`src/rtl/aes_ctrl_pkg.sv`:
```
// Shared types and constants for the AES-128 round sequencer.
package aes_ctrl_pkg;
  typedef enum logic [1:0] {IDLE, KEYEXP, READY, RUN} seq_state_t;

  localparam int NUM_ROUNDS = 10;
  localparam int BLOCK_W    = 128;
endpackage

```
`src/rtl/aes_round_sequencer.sv`:
```
// AES-128 round sequencer: owns state/key registers and steps the external
// round function and key-schedule step once per clock.
module aes_round_sequencer
  import aes_ctrl_pkg::*;
#(
  parameter int NUM_ROUNDS = 10,
  parameter int KEY_W      = 128
) (
  input  logic             HCLK,
  input  logic             HRESET,
  input  logic             enable,
  input  logic             encrypt,
  input  logic             data_valid,
  input  logic [KEY_W-1:0] inputData,
  input  logic             key_valid,
  input  logic [KEY_W-1:0] keyWord,
  output logic [KEY_W-1:0] rnd_state,
  output logic [KEY_W-1:0] rnd_key,
  output logic             rnd_final,
  output logic             rnd_inverse,
  input  logic [KEY_W-1:0] rnd_out,
  output logic [KEY_W-1:0] ks_key,
  output logic [3:0]       ks_rcon_idx,
  output logic             ks_inverse,
  input  logic [KEY_W-1:0] ks_next,
  output logic [KEY_W-1:0] result,
  output logic             result_valid,
  output logic             busy,
  output seq_state_t       dbg_state
);

  localparam logic [3:0] LAST = 4'(NUM_ROUNDS);

  seq_state_t       st_q, st_d;
  logic [KEY_W-1:0] state_q, k0_q, k10_q, wk_q, result_q;
  logic [KEY_W-1:0] pend_data_q, pend_key_q;
  logic [3:0]       cnt_q;
  logic             mode_q, result_valid_q, pend_d_q, pend_k_q;

  logic             start_key, accept, data_req;
  logic [KEY_W-1:0] new_key, acc_data;

  // Handshake: data_valid/key_valid are one-cycle commit pulses with no
  // back-pressure; anything that cannot be taken immediately is parked in a
  // one-deep pending slot (newest wins). result_valid rises one edge after the
  // final round and drops on the edge that accepts the next block.
  always_comb begin
    start_key = 1'b0;
    accept    = 1'b0;
    st_d      = st_q;
    data_req  = (data_valid & enable) | pend_d_q;
    acc_data  = (data_valid & enable) ? inputData : pend_data_q;
    new_key   = key_valid ? keyWord : pend_key_q;
    case (st_q)
      IDLE, READY: begin
        if (key_valid | pend_k_q) begin
          start_key = 1'b1;
          st_d      = KEYEXP;
        end else if ((st_q == READY) && data_req) begin
          accept = 1'b1;
          st_d   = RUN;
        end
      end
      KEYEXP:  if (cnt_q == LAST) st_d = READY;
      RUN:     if (cnt_q == LAST) st_d = READY;
      default: st_d = IDLE;
    endcase
  end

  always_comb begin
    rnd_state   = '0;
    rnd_key     = '0;
    rnd_final   = 1'b0;
    rnd_inverse = 1'b0;
    ks_key      = '0;
    ks_rcon_idx = '0;
    ks_inverse  = 1'b0;
    case (st_q)
      KEYEXP: begin
        ks_key      = wk_q;
        ks_rcon_idx = cnt_q;
      end
      RUN: begin
        rnd_state   = state_q;
        rnd_key     = wk_q;
        rnd_inverse = ~mode_q;
        rnd_final   = (cnt_q == LAST);
        if (cnt_q != LAST) begin
          ks_key      = wk_q;
          ks_rcon_idx = mode_q ? (cnt_q + 4'd1) : (LAST - cnt_q);
          ks_inverse  = ~mode_q;
        end
      end
      READY: begin
        // On acceptance the first round key is derived from K0 or K10.
        if (accept) begin
          ks_key      = encrypt ? k0_q : k10_q;
          ks_rcon_idx = encrypt ? 4'd1 : LAST;
          ks_inverse  = ~encrypt;
        end
      end
      default: ;
    endcase
  end

  always_ff @(posedge HCLK) begin
    if (HRESET) begin
      st_q           <= IDLE;
      state_q        <= '0;
      k0_q           <= '0;
      k10_q          <= '0;
      wk_q           <= '0;
      result_q       <= '0;
      pend_data_q    <= '0;
      pend_key_q     <= '0;
      cnt_q          <= '0;
      mode_q         <= 1'b0;
      result_valid_q <= 1'b0;
      pend_d_q       <= 1'b0;
      pend_k_q       <= 1'b0;
    end else begin
      st_q <= st_d;

      if (start_key) begin
        k0_q     <= new_key;
        wk_q     <= new_key;
        cnt_q    <= 4'd1;
        pend_k_q <= 1'b0;
      end else if (key_valid) begin
        pend_k_q   <= 1'b1;
        pend_key_q <= keyWord;
      end

      if (accept) begin
        mode_q         <= encrypt;
        state_q        <= acc_data ^ (encrypt ? k0_q : k10_q);
        wk_q           <= ks_next;
        cnt_q          <= 4'd1;
        result_valid_q <= 1'b0;
        pend_d_q       <= 1'b0;
      end else if (data_valid & enable) begin
        pend_d_q    <= 1'b1;
        pend_data_q <= inputData;
      end

      if (st_q == KEYEXP) begin
        wk_q  <= ks_next;
        cnt_q <= cnt_q + 4'd1;
        if (cnt_q == LAST) k10_q <= ks_next;
      end

      if (st_q == RUN) begin
        state_q <= rnd_out;
        if (cnt_q == LAST) begin
          result_q       <= rnd_out;
          result_valid_q <= 1'b1;
        end else begin
          wk_q  <= ks_next;
          cnt_q <= cnt_q + 4'd1;
        end
      end
    end
  end

  assign result       = result_q;
  assign result_valid = result_valid_q;
  assign busy         = (st_q == KEYEXP) | (st_q == RUN) | pend_d_q | pend_k_q;
  assign dbg_state    = st_q;

endmodule

```
`config.mk`:
```
export PLATFORM = ihp-sg13g2
export DESIGN_NAME = aes_round_sequencer
export DESIGN_NICKNAME = d
export VERILOG_FILES = /design/src/rtl/aes_ctrl_pkg.sv /design/src/rtl/aes_round_sequencer.sv
export SDC_FILE = /design/constraint.sdc
export NUM_CORES = 2
export LEC_CHECK = 0
export BUFFER_PORTS_ARGS = -buffer_cell sg13g2_buf_2
export CAP_MARGIN = 20
export CELL_PAD_IN_SITES_DETAIL_PLACEMENT = 2
export CELL_PAD_IN_SITES_GLOBAL_PLACEMENT = 2
export CORE_MARGIN = 25
export CORE_UTILIZATION = 40
export DETAILED_ROUTE_END_ITERATION = 10
export PLACE_DENSITY = 0.95
export SETUP_SLACK_MARGIN = 0.05
export SLEW_MARGIN = 20
export SYNTH_ARGS = -nofsm -noshare
export SYNTH_HDL_FRONTEND = slang
export SYNTH_SLANG_ARGS = --single-unit
```
`constraint.sdc`:
```
create_clock -name HCLK -period 3.95 [get_ports HCLK]
set_input_delay 0.1975 -clock HCLK [delete_from_list [all_inputs] [get_ports HCLK]]
set_output_delay 0.1975 -clock HCLK [all_outputs]
set_load 0.005 [all_outputs]
```
==> results.py <==
metrics = {
    "outcome": {
        "violations": "fanout limit",
        "outcome": "finished, violations left",
    },
    "clock_tree": {
        "clock_latency_ps": 440,
        "cts_resized": 0,
        "clk_path_buf_depth": 4,
        "post-cts-setup-buffer-count": 0,
        "h-tree-depth": 5,
        "clockRootBuffer": "buf_16",
        "clk_pin_slew_worst_paths_ps": 30,
        "cts_tree": "done",
        "numCtsBuffers": 163,
        "clkSinkCount": 906,
    },
    "setup_path": {
        "crit_required_ps": 3750,
        "start_kind": "register",
        "critPathKind": "reg -> out",
        "reg2regPathDepth": 7,
        "crit_path_max_fanout": 8,
        "startpoint": "dbg_state[0]$_SDFFE_PP0P_",
        "r2r_start": "cnt_q[2]$_SDFF_PP0_",
        "arrival_ps": 2890,
        "endpoint": "ks_key[58]",
        "reg2reg_setup_slack_ps": 1030,
        "critPathCaptureType": "output port",
        "reg2reg_to": "k10_q[108]$_SDFFE_PP0P_",
    },
    "synth": {
        "yosysMostFrequentCell": "nand2_1",
        "ys_types": 35,
        "synthesis.area_sq_um": 91720,
        "seq_area_frac_synth_pct": 48.40,
        "ys.warnings.count": 1,
        "yosys.area.top_type": "dfrbpq_1",
        "synthCells": 5524,
        "yosysTopAreaCellShare_pct": 48.40,
        "syn_area_per_cell_sq_um": 16.60,
        "synth_seq_cells": 906,
        "synth_ff_type": "dfrbpq_1",
        "synth_common_cells": "1088 x nand2_1, 906 x dfrbpq_1, 571 x a21oi_1",
        "yosys-top-cells-area": "dfrbpq_1 48%, nand2_1 8.6%, mux2_1 7.7%",
    },
    "grt": {
        "grt_pass1_vias": 59612,
        "antenna_found_initial": 25,
        "overflow": 0,
        "grt_max_degree": 17,
        "globalRouteTotalUtil_pct": 21.48,
        "grt_pass1_wl_microns": 648500,
    },
    "sta": {
        "fin_worst_skew_ps": 35.64,
        "rsz0062_at_grt": "no",
        "slew_headroom_pct": 48.25,
        "hold_violations": 0,
        "post-route-period-util_pct": 78.04,
        "setup-tns-final_ps": 0,
        "maxSlewViolCount": 0,
        "worst_slew_pin_slew_ps": 1298,
        "final-setup-viol-count": 0,
        "drv_fanout": 1,
        "fin_crit_ps": 3083,
        "max_freq_ghz": 0.3244,
    },
    "floorplan": {
        "dieArea_sq_um": 279700,
        "start_util_pct": 40.28,
        "n_tap_cell": 0,
        "dieWidth_microns": 528.8,
        "rows": 126,
        "ios": 1041,
        "dieHeight_microns": 528.8,
        "fp.coreArea_sq_um": 227700,
    },
    "route": {
        "via_count": 63297,
        "avgRoutedWirePerCell_microns": 59.10,
        "drt_first_pass_iters": 7,
        "drtIter0Drc": 7823,
        "drc_errors": 0,
        "drt_wl_total_microns": 495600,
        "ant_nets": 0,
        "vias_per_cell": 7.549,
    },
    "power_and_ir_drop": {
        "p_leak_nw": 7255,
        "p_per_area_nw_per_um2": 210.8,
        "ir_worst_vdd_mv": 9.326,
    },
    "placed_design": {
        "place_inst": 7680,
        "port_buffers": 1040,
        "place.gp.congestion": 0.6092,
        "dpl.hpwl_microns": 275100,
    },
    "min_path": {
        "hold_path.class": "in -> reg",
    },
    "run": {
        "max_cap_viol_count": 0,
    },
    "layout": {
        "register_area_sq_um": 44380,
        "fin_cells": 8385,
        "area_delta_synth_final_pct": 34.54,
        "drive_above_1_share_pct": 17.62,
        "finalNetCount": 8877,
        "fillers": 13920,
        "multiInputGateArea_sq_um": 40330,
    },
}
-- flip-flops by register name (all words and copies together) (netlist names), 2 cells and up --
| signal | flops |
|---|---|
| k0_q | 128 |
| pend_key_q | 128 |
| pend_data_q | 128 |
| k10_q | 128 |
| cnt_q | 4 |
| dbg_state | 2 |
| result | 128 |
| wk_q | 128 |
| state_q | 128 |
-- layout by cell type, fill, tap and decap left out, types with 67 or more instances in the layout --
| cell | n |
|---|---|
| nor4_1 | 81 |
| nand2_2 | 138 |
| a21oi_1 | 571 |
| dfrbpq_1 | 906 |
| xnor2_1 | 164 |
| nor2b_1 | 67 |
| tiehi | 906 |
| buf_1 | 664 |
| buf_16 | 179 |
| dlygate4sd3_1 | 514 |
| a21oi_2 | 73 |
| and2_1 | 372 |
| nor3_1 | 150 |
| buf_2 | 1066 |
| inv_1 | 132 |
| mux2_1 | 389 |
| nor2_1 | 306 |
| a22oi_1 | 306 |
| xor2_1 | 96 |
| nand2_1 | 1088 |
-- where the power goes --
part	switching [mW]	internal (mW)
clock network	3.85	6.57
registers	0.229	12.8
logic	1.57	0.989
total	5.64	20.4
-- worst min path at each step --
stage,from,to,cells past startpoint
CTS,rnd_out[28],state_q[28]$_SDFFE_PP0P_,3
global route,rnd_out[28],state_q[28]$_SDFFE_PP0P_,3
finish,rnd_out[28],state_q[28]$_SDFFE_PP0P_,3
detailed placement,result[121]$_SDFFE_PP0P_,result[121]$_SDFFE_PP0P_,2
floorplan,k10_q[0]$_SDFFE_PP0P_,k10_q[0]$_SDFFE_PP0P_,2
global placement,k10_q[51]$_SDFFE_PP0P_,k10_q[51]$_SDFFE_PP0P_,2
-- per-stage QoR --
stage          total power, mW  utilization, %  instance area (sq um)  hold slack [ps]  setup WS [ps]
2_1_floorplan            14.10               -                  98280            277.3           2689
3_5_place_dp             14.84           46.93                 106900            290.1           1159
6_report                 26.01           54.19                 123400            125.8          867.2
3_3_place_gp             14.71           46.93                 106900            284.2           1291
5_1_grt                  26.27           54.19                 123400            12.07          683.4
4_1_cts                  25.18           54.16                 123300            1.436          892.0
-- critical path, cell delays in order, from the launching register on --
cell,delay [ps]
dfrbpq_1,250
nor3_2,180
and3_1,290
buf_2,250
buf_2,180
buf_1,220
buf_1,240
buf_1,250
buf_1,260
a22oi_1,140
inv_1,100
buf_2,120
-- final cells by class --
class,count,share of cell area [%]
diodes,13,0.05734
clock buffers,178,6.543
inverters,133,0.5911
multi-input cells,3988,32.68
flip-flops and latches,906,35.97
tie cells,906,5.329
repair buffers,2261,18.83
-- kinds of logic after synthesis --
kind of cell	share of synthesized area, %
and+or+nand+nor	20.19
AOI/OAI and AO/OA	11.97
DFF	48.40
buffers and inverters	7.625
muxes	7.696
xor gates and xnor gates	4.115
other	0.007914
-- what timing repair did --
action	in CTS	in global routing
setup endpoints to repair	0	0
hold buffers	514	0
endpoints found under the hold margin	712	0
-- metal layers --
layer / routed length, microns / part of all wire, % / global-route usage, %
Metal5: 1124 / 0.23 / 0
Metal4: 73530 / 15 / 6.133
Metal3: 179700 / 36 / 27.37
Metal2: 241200 / 49 / 55.80
Note: power is estimated with default switching activity, not from simulation.
